==> config.mk <==
export PLATFORM = asap7
export DESIGN_NAME = mac_accumulator
export DESIGN_NICKNAME = d
export VERILOG_FILES = /design/src/rtl/mac_accumulator.sv
export SDC_FILE = /design/constraint.sdc
export NUM_CORES = 1
export LEC_CHECK = 0
export BUFFER_PORTS_ARGS = -buffer_cell BUFx4_ASAP7_75t_R
export CORE_MARGIN = 2
export CORE_UTILIZATION = 55
export CORNER = TC
export DETAILED_ROUTE_END_ITERATION = 8
export PLACE_DENSITY = 0.83
export SYNTH_ARGS = -nofsm -noshare
export SYNTH_HDL_FRONTEND = slang
export SYNTH_SLANG_ARGS = --single-unit
==> constraint.sdc <==
# times in ps, capacitances in fF
create_clock -name clk -period 609 [get_ports clk]
set_input_delay 121.8 -clock clk [delete_from_list [all_inputs] [get_ports clk]]
set_output_delay 121.8 -clock clk [all_outputs]
set_load 5 [all_outputs]
==> src/rtl/mac_accumulator.sv <==
// ============================================================================
// mac_accumulator : groups LEN signed products into dot-product sums, then
// rounds, shifts and narrows each sum onto a ready/valid output.
// Optional MAC_SAT_EN clamps instead of wrapping.   Rev 1.0
// ============================================================================
`default_nettype none

module mac_accumulator #(
    parameter int BIT   = 32,
    parameter int LEN   = 16,
    parameter int SHIFT = 0,
    parameter int OUT_W = 32
) (
    input  logic               clk,
    input  logic               rst_n,
    input  logic               prod_in_valid,
    input  logic [2*BIT-1:0]   prod_in,
    input  logic               acc_clear,
    output logic               acc_out_valid,
    input  logic               acc_out_ready,
    output logic [OUT_W-1:0]   acc_out,
    output logic               overrun,
    output logic               sat
);

    localparam int ACC_W = 2*BIT + $clog2(LEN);
    localparam int CNT_W = $clog2(LEN);
    localparam int QW    = ACC_W + 1;
    localparam logic [CNT_W-1:0] LAST_CNT = CNT_W'(LEN - 1);

    typedef enum logic [0:0] {IDLE = 1'b0, ACC = 1'b1} state_t;

    state_t                  state_q, state_d;
    logic [ACC_W-1:0]        acc_q, acc_d;
    logic [CNT_W-1:0]        count_q, count_d;
    logic [ACC_W-1:0]        sum_q, sum_d;
    logic                    sum_vld_q, sum_vld_d;
    logic [OUT_W-1:0]        out_q;
    logic                    out_vld_q;
    logic                    overrun_q;
    logic                    sat_q;

    logic [ACC_W-1:0]        prod_ext;
    logic signed [QW-1:0]    sum_wide;
    logic signed [QW-1:0]    shifted;
    logic [OUT_W-1:0]        q_val;
    logic                    q_sat;
    logic                    load;

    assign prod_ext = {{(ACC_W-2*BIT){prod_in[2*BIT-1]}}, prod_in};

    always_comb begin
        state_d   = state_q;
        acc_d     = acc_q;
        count_d   = count_q;
        sum_d     = sum_q;
        sum_vld_d = 1'b0;
        if (acc_clear) begin
            state_d = IDLE;
            acc_d   = '0;
            count_d = '0;
            // LEN >= 2, so a product taken with a clear can never finish a group
            if (prod_in_valid) begin
                state_d = ACC;
                acc_d   = prod_ext;
                count_d = CNT_W'(1);
            end
        end else if (prod_in_valid) begin
            case (state_q)
                IDLE: begin
                    state_d = ACC;
                    acc_d   = prod_ext;
                    count_d = CNT_W'(1);
                end
                ACC: begin
                    if (count_q == LAST_CNT) begin
                        sum_d     = acc_q + prod_ext;
                        sum_vld_d = 1'b1;
                        acc_d     = '0;
                        count_d   = '0;
                        state_d   = IDLE;
                    end else begin
                        acc_d   = acc_q + prod_ext;
                        count_d = count_q + CNT_W'(1);
                    end
                end
                default: state_d = IDLE;
            endcase
        end
    end

    always_ff @(posedge clk or negedge rst_n) begin
        if (!rst_n) begin
            state_q   <= IDLE;
            acc_q     <= '0;
            count_q   <= '0;
            sum_q     <= '0;
            sum_vld_q <= 1'b0;
        end else begin
            state_q   <= state_d;
            acc_q     <= acc_d;
            count_q   <= count_d;
            sum_q     <= sum_d;
            sum_vld_q <= sum_vld_d;
        end
    end

    // One guard bit keeps the rounding increment from wrapping the sum.
    assign sum_wide = {sum_q[ACC_W-1], sum_q};

    if (SHIFT > 0) begin : g_round
        logic signed [QW-1:0] rnd;
        assign rnd     = sum_wide + (QW'(1) <<< (SHIFT - 1));
        assign shifted = rnd >>> SHIFT;
    end else begin : g_noround
        assign shifted = sum_wide;
    end

    if (QW > OUT_W) begin : g_narrow
`ifdef MAC_SAT_EN
        logic hi_ok;
        assign hi_ok = (&shifted[QW-1:OUT_W-1]) | ~(|shifted[QW-1:OUT_W-1]);
        assign q_val = hi_ok ? shifted[OUT_W-1:0]
                     : (shifted[QW-1] ? {1'b1, {(OUT_W-1){1'b0}}}
                                      : {1'b0, {(OUT_W-1){1'b1}}});
        assign q_sat = ~hi_ok;
`else
        logic unused_hi;
        assign unused_hi = ^shifted[QW-1:OUT_W];
        assign q_val     = shifted[OUT_W-1:0];
        assign q_sat     = 1'b0;
`endif
    end else begin : g_widen
        assign q_val = OUT_W'(shifted);
        assign q_sat = 1'b0;
    end

    assign load = sum_vld_q & (~out_vld_q | acc_out_ready);

    always_ff @(posedge clk or negedge rst_n) begin
        if (!rst_n) begin
            out_q     <= '0;
            out_vld_q <= 1'b0;
            overrun_q <= 1'b0;
            sat_q     <= 1'b0;
        end else begin
            if (load) begin
                out_q     <= q_val;
                sat_q     <= q_sat;
                out_vld_q <= 1'b1;
            end else if (acc_out_ready) begin
                out_vld_q <= 1'b0;
            end
            // A drop in the same cycle as a clear still gets reported.
            if (sum_vld_q && !load) begin
                overrun_q <= 1'b1;
            end else if (acc_clear) begin
                overrun_q <= 1'b0;
            end
        end
    end

    assign acc_out_valid = out_vld_q;
    assign acc_out       = out_q;
    assign overrun       = overrun_q;
    assign sat           = sat_q;

endmodule

`default_nettype wire

== After elaboration in Yosys (flattened, before gate mapping) ==
Cells that the tools add are included.
Word-level totals
  register bits: 140
  input bits: 69
  output and inout port bits: 35
Cells by class
  $add $sub $neg: 2
  equality and inequality tests: 1
  multiplexer cells: 23
  bitwise gates (word level): 5
  reductions and logical operators: 6
Operators by type and width (count)
  2-to-1 mux 68 bit: 4
  case mux 68 bit (2 select lines): 1
  adder 68 bit: 1
  2-to-1 mux 1 bit: 13
  2-to-1 mux 4 bit: 3
  case mux 4 bit (2 select lines): 1
  nonzero test 2 bit: 3
  adder 4 x 1 -> 4 bit, second input constant: 1
  == test 4 bit, second input constant: 1
  AND reduction 4 bit: 1
  NOT 1 bit: 3
  case mux 1 bit (2 select lines): 1
  bitwise AND 1 bit: 1
  logical AND 1 bit: 1
  zero test 1 bit: 1
  bitwise OR 1 bit: 1

== Logic depth before layout (Yosys ltp) ==
Gate-level depths: netlist (run 1).
  depth after elaboration: 6
  gate-level depth with buffers: 12

== Least setup slack after synthesis (run 1) ==
Ideal clock, no wire load.
  kind: input port to flip-flop
  start: input port prod_in[0]
  end: register acc_q[24]
  setup time: 19.4 ps
  data arrival time: 425.1 ps
  data required time: 589.6 ps
  setup slack: 164.5 ps
  cell stages on the path: 11
  path buffers: 0
  cell sequence: AND2x2 -> FAx1 -> INVx1 -> MAJx2 -> MAJx2 -> AO21x1 -> AO221x1 -> AO21x1 -> AO221x1 -> XOR2x2 -> AO222x2
On the way
  word-level cells in the longest chain between the ends: 5
Ends and longest elaborated chain
  start: declaration: RTL line 17  | input logic [2*BIT-1:0] prod_in,
  adder 68 bit: RTL line 83  | acc_d = acc_q + prod_ext;
  2-to-1 mux 68 bit: RTL line 76  | if (count_q == LAST_CNT) begin
  case mux 68 bit (2 select lines): RTL line 69  | case (state_q)
  2-to-1 mux 68 bit: RTL line 68  | end else if (prod_in_valid) begin
  2-to-1 mux 68 bit: RTL line 58  | if (acc_clear) begin
  end signal: assignment: RTL line 95  | acc_q <= '0;
  end signal: assignment: RTL line 101  | acc_q <= acc_d;
  end: declaration: RTL line 34  | logic [ACC_W-1:0] acc_q, acc_d;
No other way between the ends. The select of a mux whose other input is x is not followed.
A chain may end at the register's enable or synchronous reset.

== Worst setup path after layout (run 1) ==
  start: register acc_q[0]
  end: register acc_q[24]
On the way
  word-level cells in the longest chain between the ends: 5
Ends and longest elaborated chain (RTL line)
  adder 68 bit: 83
  2-to-1 mux 68 bit: 76
  case mux 68 bit (2 select lines): 69
  2-to-1 mux 68 bit: 68
  2-to-1 mux 68 bit: 58
No other way between the ends. The select of a mux whose other input is x is not followed.

==> flow_summary.ini, run 1 <==
[power_and_ir_drop]
p_switching_w = 0.000212
max-vdd-ir-drop_mv = 1.56
combPwrFrac = 0.440
power.share.sequential = 0.356
sw_frac_of_total = 0.383
p_per_area_nw_per_um2 = 4880
p_leak_nw = 77.0
p_clk_frac = 0.203
internal_power_w = 0.000340

[setup_path]
path_cells = INVx1 > AND2x2 > FAx1 > INVx1 > MAJx2 > MAJx2 > AO21x1 > AO221x1 > AO21x1 > AO221x1 > XOR2x2 > AO222x2
crit_path_start_kind = register
worstSetupPathType = register to register
crit_path_end_kind = register
critPathMaxFanout = 4
worst-path-buf-inv = 2
arrival_ps = 503
worst_ep_required_time_ps = 661
critPathMaxStageDelay_ps = 68
cp_slowest_cell = DFFASRHQNx1
crit_family = compound AO/OA/AOI/OAI gates

[clock_network]
h-tree-depth = 3
cts-root-buf = BUFx4
ctsResizeCount = 0
postCtsHoldBufs = 0
cts.sinks = 104
cts.clk_slew.worst_paths_ps = 36
clock_latency_ps = 71
numCtsBuffers = 9
cts_tree = done
cts_setup_buffers = 0
clk_path_buf_depth = 2

[job]
drv_cap = 0

[die]
dieHeight_um = 17.4
initial_utilization = 0.570
core_um2 = 172
ioPinCount = 104
num_rows = 48
dieArea_um2 = 301
die_w_um = 17.4

[route]
num_vias = 6838
wirelength_mm = 1.94
drt_iter0_drc = 225
post-route-drc-count = 0
vias_per_cell = 7.23
first_pass_iters = 4
ant_nets = 0
wl_per_cell_um = 2.05

[global_routing]
first_global_vias = 6095
grt_max_degree = 69
grtUsageTotal = 0.0771
grt_overflow = 0
grt_pass1_wl_mm = 3.09

[synthesis]
synthesis.area_um2 = 98.2
synth_compound_area_frac = 0.246
yosys_most_used_dff = DFFASRHQNx1
yosysWarnings = 1
yosys.area_share.adder = 0.0248
ys_seq_area_frac = 0.402
yosysTopAreaCell = DFFASRHQNx1
synthArstFlopShare = 1.00
syn_area_per_cell_um2 = 0.144
yosys.area_share.simple = 0.169
synth-seq-cells = 104
synth_comb_area_leader = compound AO/OA/AOI/OAI gates
syn_inst = 683
synth_cell_types = 43
synthTopCellsByArea = DFFASRHQNx1 40%, XNOR2x2 6.7%, AO21x1 5.4%
synth_xor_area_frac = 0.102
synth_top_area_frac = 0.402

[timing]
min_period_over_period = 0.741
period_minus_slack_ps = 451
finalHoldViolCount = 0
max_slew_margin = 0.373
setup_viol = 0
max_freq_ghz = 2.22
worstMarginPinSlew_ps = 201
holdWs_ps = 64.7
skew_ps = 7.00
slew_viol_final = 0
rsz0062_at_grt = no
fin_tns_setup_ps = 0

[finish]
fin_util = 0.657
final_nets = 915
drive_above_1_share = 0.378
area_growth_pct = 15.3
diodes = 0

[hold_path]
hold_class = register to register

[placed_design]
port_buffers = 70
hpwl_mm = 1.48
gp_congestion = 0.598

[run_status]
status = completed
[synthesized netlist by cell type (2+ instances only)]
library cell,count
BUFx2,24
AND2x2,48
DFFASRHQNx1,104
NOR2x1,44
OA211x2,17
AO22x1,30
NAND2x1,45
AO32x1,3
OR4x1,2
OR3x1,13
AND3x1,8
AO21x1,61
AOI21x1,9
AND2x4,2
OAI21x1,6
OR2x2,11
NAND3x1,3
OA222x2,2
XNOR2x1,6
MAJx2,17
AO221x1,4
OR2x4,3
AND4x1,2
OA21x2,51
XOR2x2,15
AO222x2,19
INVx1,78
XNOR2x2,41
[per-stage QoR]
step	worst slack (ps)	cell area, µm²	std cells	total power (W)
after floorplan	165	103	786	0.000397
after global placement	110	111	930	0.000439
after detailed placement	107	111	930	0.000442
after CTS	164	113	946	0.000552
after global routing	151	113	946	0.000570
final	158	113	946	0.000552
[worst paths after layout]
kind	start	to	slack, ps	depth (start not counted)
max in group asynchronous	rst_n	sum_q[18]	392	2
hold reg to reg	sum_q[7]	acc_out[7]	65	2
setup reg to reg	acc_q[0]	acc_q[24]	158	12
hold / removal	sum_q[7]	acc_out[7]	65	2
min in group asynchronous	rst_n	acc_q[23]	74	1
setup / recovery	acc_q[0]	acc_q[24]	158	12
[flip-flops by register name (all words and copies together) (netlist names)]
name and flops:
sum_vld_q 1, acc_out 32, acc_out_valid 1, state_q 1
count_q 4, acc_q 32, sum_q 32, overrun 1
[placed cells by master, fill, tap and decap left out, types with 4 or more instances in the layout]
cell / Yosys / routed
AND2x2: 48 / 48
AND3x1: 8 / 8
AO21x1: 61 / 61
AO221x1: 4 / 4
AO222x2: 19 / 19
AO22x1: 30 / 30
AOI21x1: 9 / 9
BUFx4: 0 / 79
DFFASRHQNx1: 104 / 104
INVx1: 78 / 77
MAJx2: 17 / 17
NAND2x1: 45 / 45
NOR2x1: 44 / 44
OA211x2: 17 / 17
OA21x2: 51 / 51
OAI21x1: 6 / 6
OR2x2: 11 / 11
OR3x1: 13 / 13
TIEHIx1: 1 / 104
XNOR2x1: 6 / 6
XNOR2x2: 41 / 41
XOR2x2: 15 / 15
[cell type report]
type / count / area (µm²)
clock inverter: 7 / 1.15
tap: 96 / 2.80
sequential: 104 / 39.4
multi-input combinational: 472 / 53.2
clock buffer: 9 / 0.919
inverter: 80 / 3.60
tie: 105 / 4.59
timing repair buffer: 73 / 7.52
fill: 889 / 59.0
[power groups by stage]
stage	Combinational, W	Sequential [W]	Clock (W)
after floorplan	0.000197	0.000200	0
after global placement	0.000238	0.000202	0
after detailed placement	0.000240	0.000202	0
after CTS	0.000242	0.000197	0.000114
after global routing	0.000253	0.000198	0.000120
final	0.000243	0.000197	0.000112
[worst min-delay path: stages, from the launching register on]
cell and delay [ps]:
DFFASRHQNx1 65, NAND2x1 11, OA21x2 16
[layer usage]
metal | vias to the layer above | wire, µm | global-route usage | share of wire
M7 | - | 0 | 0 | 0
M6 | 0 | 0 | 0 | 0
M5 | 0 | 77 | 0.0252 | 0.040
M4 | 58 | 227 | 0.0190 | 0.12
M3 | 450 | 918 | 0.148 | 0.47
M2 | 3780 | 717 | 0.185 | 0.37
M1 | 2550 | - | - | -
[cells by family (layout without fill, tap and decap cells)]
| kind of cell | count (synthesis) | count (layout) |
|---|---|---|
| AND/OR/NAND/NOR | 183 | 183 |
| XOR/XNOR | 62 | 62 |
| buffers and inverters | 105 | 169 |
| other | 2 | 105 |
| adder cells (fa/ha/maj) | 18 | 18 |
| AO/OA/AOI/OAI | 209 | 209 |
| flip-flops | 104 | 104 |
Power figures use the tool's default switching activity.
==> run 2: changes to the inputs <==
CORE_UTILIZATION = 53   (was 55)
PLACE_DENSITY = 0.84   (was 0.83)
clock period = 381 ps   (was 609 ps; I/O delays follow)
==> run 2 against run 1 <==
  * Register-to-register slack got worse by 190 ps
  * Worst setup slack got worse by 190 ps
  * Clock power is 71% higher
  * Design area up 4.9%
  * First-iteration DRC count shrank 12%
  * Critical endpoint unchanged
  * The flow now finishes with violations (setup timing)
  * Global-route usage about the same
  * Critical path type unchanged
  * Combinational power up 76%
  * Critical path depth is the same
  * Sequential share of layout area shrank 1.6 points
  * Cell count increased by 6.2%
  * Die area is 2.9% higher
==> flow_summary.ini, run 2 (same netlist as run 1, synthesis figures left out) <==
[run_status]
status = finished with violations
violations = setup timing

[global_routing]
use_m3 = 0.144
m2_usage = 0.189
grtUsagem4 = 0.0177
grt_overflow = 0
grtUsageTotal = 0.0770
busiest_layer = M2
first_global_vias = 6299
grt_max_degree = 105
grt_pass1_wl_mm = 3.10

[timing]
setup_slack_ps = -30.9
rsz0062_at_grt = yes
period_minus_slack_ps = 412
finalHoldViolCount = 0
max_slew_margin = 0.0672
worstMarginPinSlew_ps = 298
max_freq_ghz = 2.43
min_period_over_period = 1.08
slew_viol_final = 0
setup_viol = 19
skew_ps = 7.22

[clock_network]
clock_latency_ps = 71
cts-root-buf = BUFx4
clk_path_buf_depth = 2
cts.sinks = 104
h-tree-depth = 3
cts.clk_slew.worst_paths_ps = 36
numCtsBuffers = 9
postCtsHoldBufs = 0
cts_tree = done

[setup_path]
arrival_ps = 465
crit_path_end_kind = register
crit_path_start_kind = register
worst_ep_required_time_ps = 434
critPathMaxFanout = 3
worstSetupPathType = register to register

[route]
vias_per_cell = 7.05
num_vias = 7084
first_pass_iters = 4
drt_iter0_drc = 197
wirelength_mm = 1.97
post-route-drc-count = 0
dr_wl_m4_um = 218
wl_m3_um = 908
wl_per_cell_um = 1.96
ant_nets = 0
m2_length_um = 763

[die]
dieHeight_um = 17.6
initial_utilization = 0.547
num_rows = 49
core_um2 = 179
dieArea_um2 = 310
die_w_um = 17.6
ioPinCount = 104

[power_and_ir_drop]
combPwrFrac = 0.458
sw_frac_of_total = 0.371
p_per_area_nw_per_um2 = 7860
p_clk_frac = 0.204
internal_power_w = 0.000587
max-vdd-ir-drop_mv = 3.65
p_switching_w = 0.000346
power.share.sequential = 0.337
p_leak_nw = 84.7

[finish]
diodes = 0
final_nets = 972
drive_above_1_share = 0.420
final_cell_mix = 104 x DFFASRHQNx1, 104 x TIEHIx1, 79 x BUFx4
stdcell_count = 1005
area_growth_pct = 21.0

[placed_design]
port_buffers = 70
dp_cells = 978
pre_cts_ws_ps = -55.1
gp_congestion = 0.611
hpwl_mm = 1.48

[hold_path]
hold_class = input port to register

[job]
drv_cap = 0
==> run 2: final timing paths <==
kind	from	end	slack, ps	depth (start not counted)
setup / recovery	acc_q[0]	acc_q[24]	-31	12
hold / removal	acc_clear	count_q[2]	22	2
setup reg to reg	acc_q[0]	acc_q[24]	-31	12
hold reg to reg	sum_q[26]	acc_out[26]	66	2
max in group asynchronous	rst_n	acc_out[8]	260	1
min in group asynchronous	rst_n	acc_q[23]	38	1
==> run 2: metal layers <==
layer | vias to the layer above | share of wire
M1 | 2663 | -
M2 | 3945 | 0.39
M3 | 416 | 0.46
M4 | 54 | 0.11
M5 | 6 | 0.042
M6 | 0 | 0
M7 | - | 0
==> run 2: critical path, cell delays in order, from the launching register on <==
cell,delay (ps)
DFFASRHQNx1,71
INVx2,13
AND2x4,22
FAx1,26
INVx1,14
MAJx2,28
MAJx2,29
AO21x1,25
AO221x1,37
AO21x1,29
AO221x1,35
XOR2x2,37
AO222x2,25
==> run 2: what timing repair did <==
item | in CTS | in global routing
setup buffers | 6 | 6
gates resized for setup | 2 | 1
pin swaps | 16 | 14
setup endpoints to repair | 16 | 19
==> run 2: area by class of cell <==
type | instances | area [µm²]
Multi-Input combinational cell | 472 | 53.2
Clock inverter | 6 | 1.28
Inverter | 80 | 3.63
Timing Repair Buffer | 130 | 12.6
Tie cell | 105 | 4.59
Clock buffer | 10 | 1.12
Tap cell | 98 | 2.86
Fill cell | 947 | 60.6
Sequential cell | 104 | 39.4
==> run 2: power by group through the flow <==
| stage | clock (W) | sequential (W) | combinational (W) |
|---|---|---|---|
| 5_1_grt | 0.000202 | 0.000317 | 0.000445 |
| 2_1_floorplan | 0 | 0.000321 | 0.000314 |
| 3_5_place_dp | 0 | 0.000323 | 0.000414 |
| 6_report | 0.000191 | 0.000315 | 0.000428 |
| 4_1_cts | 0.000193 | 0.000315 | 0.000421 |
| 3_3_place_gp | 0 | 0.000323 | 0.000411 |
==> run 2: through the flow <==
step	power [W]	instance area [µm²]	TNS, ps	util	hold WS (ps)
floorplan	0.000635	103	-64.2	-	55.0
global placement	0.000733	115	-630	0.643	70.8
detailed placement	0.000737	115	-750	0.643	71.9
CTS	0.000929	118	-209	0.660	20.5
global route	0.000963	119	-494	0.662	18.2
finish	0.000934	119	-325	0.662	22.0
==> run 3: changes to the inputs <==
SKIP_CTS_REPAIR_TIMING = 1   (was unset)
==> run 3 against run 2 <==
  * The run still ends with setup timing unresolved
  * Register-to-register slack worse by 2 ps
  * Sequential share of layout area increased by 0.10 points
  * Clock skew shrank 0.99 ps
  * Core utilization down 0.20 points
  * Combinational power about the same
  * Clock-buffer cell count is the same
  * First-iteration DRC count is 19% higher
  * Wire length down 0.66%
  * Critical path type unchanged
  * Critical endpoint is now acc_q[30]
  * Largest cell class unchanged
==> flow_summary.ini, run 3 (same netlist as run 1, synthesis figures left out) <==
[run_status]
status = finished with violations
violations = setup timing

[clock_network]
clock_latency_ps = 70
h-tree-depth = 3
cts.clk_slew.worst_paths_ps = 34
numCtsBuffers = 9
clk_path_buf_depth = 2
cts.sinks = 104
cts_tree = done
cts-root-buf = BUFx4

[global_routing]
grt_overflow = 0
first_global_vias = 6258
grtUsageTotal = 0.0765
grt_pass1_wl_mm = 3.08
grt_max_degree = 105

[placed_design]
port_buffers = 70
hpwl_mm = 1.48
pre_cts_ws_ps = -55.1
gp_congestion = 0.611
dpl_cell_area_um2 = 115

[timing]
rsz0062_at_grt = yes
min_period_over_period = 1.09
finalHoldViolCount = 0
holdWs_ps = 21.6
max_slew_margin = 0.108
period_minus_slack_ps = 414
setup_viol = 18
max_freq_ghz = 2.42
skew_ps = 6.23
slew_viol_final = 0
worstMarginPinSlew_ps = 286
setup_slack_ps = -32.6

[finish]
design_area_um2 = 118
area_growth_pct = 20.6
fin_util = 0.660
drive_above_1_share = 0.415
regArea_um2 = 39.4
nFillCells = 948
diodes = 0
final_nets = 966
final_cell_mix = 104 x DFFASRHQNx1, 104 x TIEHIx1, 79 x BUFx4
multi_input_area_um2 = 53.2

[route]
post-route-drc-count = 0
wirelength_mm = 1.96
num_vias = 7083
wl_m3_um = 901
ant_nets = 0
first_pass_iters = 4
m2_length_um = 762
vias_per_cell = 7.09
drt_iter0_drc = 234
dr_wl_m4_um = 214
wl_per_cell_um = 1.96

[job]
drv_cap = 0

[die]
dieHeight_um = 17.6
ioPinCount = 104
initial_utilization = 0.547
num_rows = 49
die_w_um = 17.6
core_um2 = 179
dieArea_um2 = 310

[setup_path]
cp_slowest_cell = DFFASRHQNx1
worst-path-buf-inv = 3
path_cells = INVx2 > AND2x4 > FAx1 > INVx1 > MAJx2 > MAJx2 > BUFx6f > AOI22x1 > OA211x2 > OR4x1 > OA211x2 > XNOR2x1 > AO222x2
crit_path_end_kind = register
critPathMaxFanout = 4
worst_ep_required_time_ps = 446
crit_path_start_kind = register
crit_family = compound AO/OA/AOI/OAI gates
arrival_ps = 478
worstSetupPathType = register to register
critPathMaxStageDelay_ps = 70

[power_and_ir_drop]
p_leak_nw = 84.3
p_total_w = 0.000930
max-vdd-ir-drop_mv = 3.67
p_per_area_nw_per_um2 = 7860

[hold_path]
hold_class = input port to register
run 3: cell count changes in the layout (fill, tap and decap cells not counted):
cell    delta
BUFx6f     +3
AO21x1     +1
BUFx3      -9
AO21x2     -1
run 3: final cells by class:
class / instances / share of cell area
Clock buffer: 10 / 0.00948
Clock inverter: 6 / 0.0108
Inverter: 80 / 0.0307
Multi-Input combinational cell: 472 / 0.449
Sequential cell: 104 / 0.333
Tap cell: 98 / 0.0241
Tie cell: 105 / 0.0388
Timing Repair Buffer: 124 / 0.104
run 3: worst reg2reg max path, delay by kind of cell (launching register included):
kind	cells	stage delay (ps)
flops	1	70
fa+ha+maj	3	74
compound gates	4	138
simple gates	2	55
buf+inv	3	47
xor+xnor	1	24
run 3: routing by layer:
layer / track usage / vias up / part of all wire
M3: 0.142 / 427 / 0.46
M5: 0.0271 / 2 / 0.042
M1: - / 2652 / -
M7: 0 / - / 0
M2: 0.188 / 3944 / 0.39
M4: 0.0177 / 58 / 0.11
M6: 0 / 0 / 0
run 3: path summary, 6_finish.rpt:
path,start,endpoint,slack (ps),cells past startpoint
max,acc_q[0],acc_q[30],-33,13
max in group asynchronous,rst_n,acc_out[8],264,1
min in group asynchronous,rst_n,acc_q[23],42,1
min reg2reg,sum_q[10],acc_out[10],66,2
min,acc_clear,count_q[2],22,2
max reg2reg,acc_q[0],acc_q[30],-33,13
run 3: per-stage QoR:
stage	cells	setup TNS, ps
after global routing	999	-451
after global placement	978	-630
final	999	-302
after detailed placement	978	-750
after floorplan	786	-64.2
after CTS	994	-306
run 3: power by group:
group,internal (W),switching [W]
registers,0.000293,0.0000214
logic,0.000225,0.000200
clock network,0.0000659,0.000125
total,0.000584,0.000346
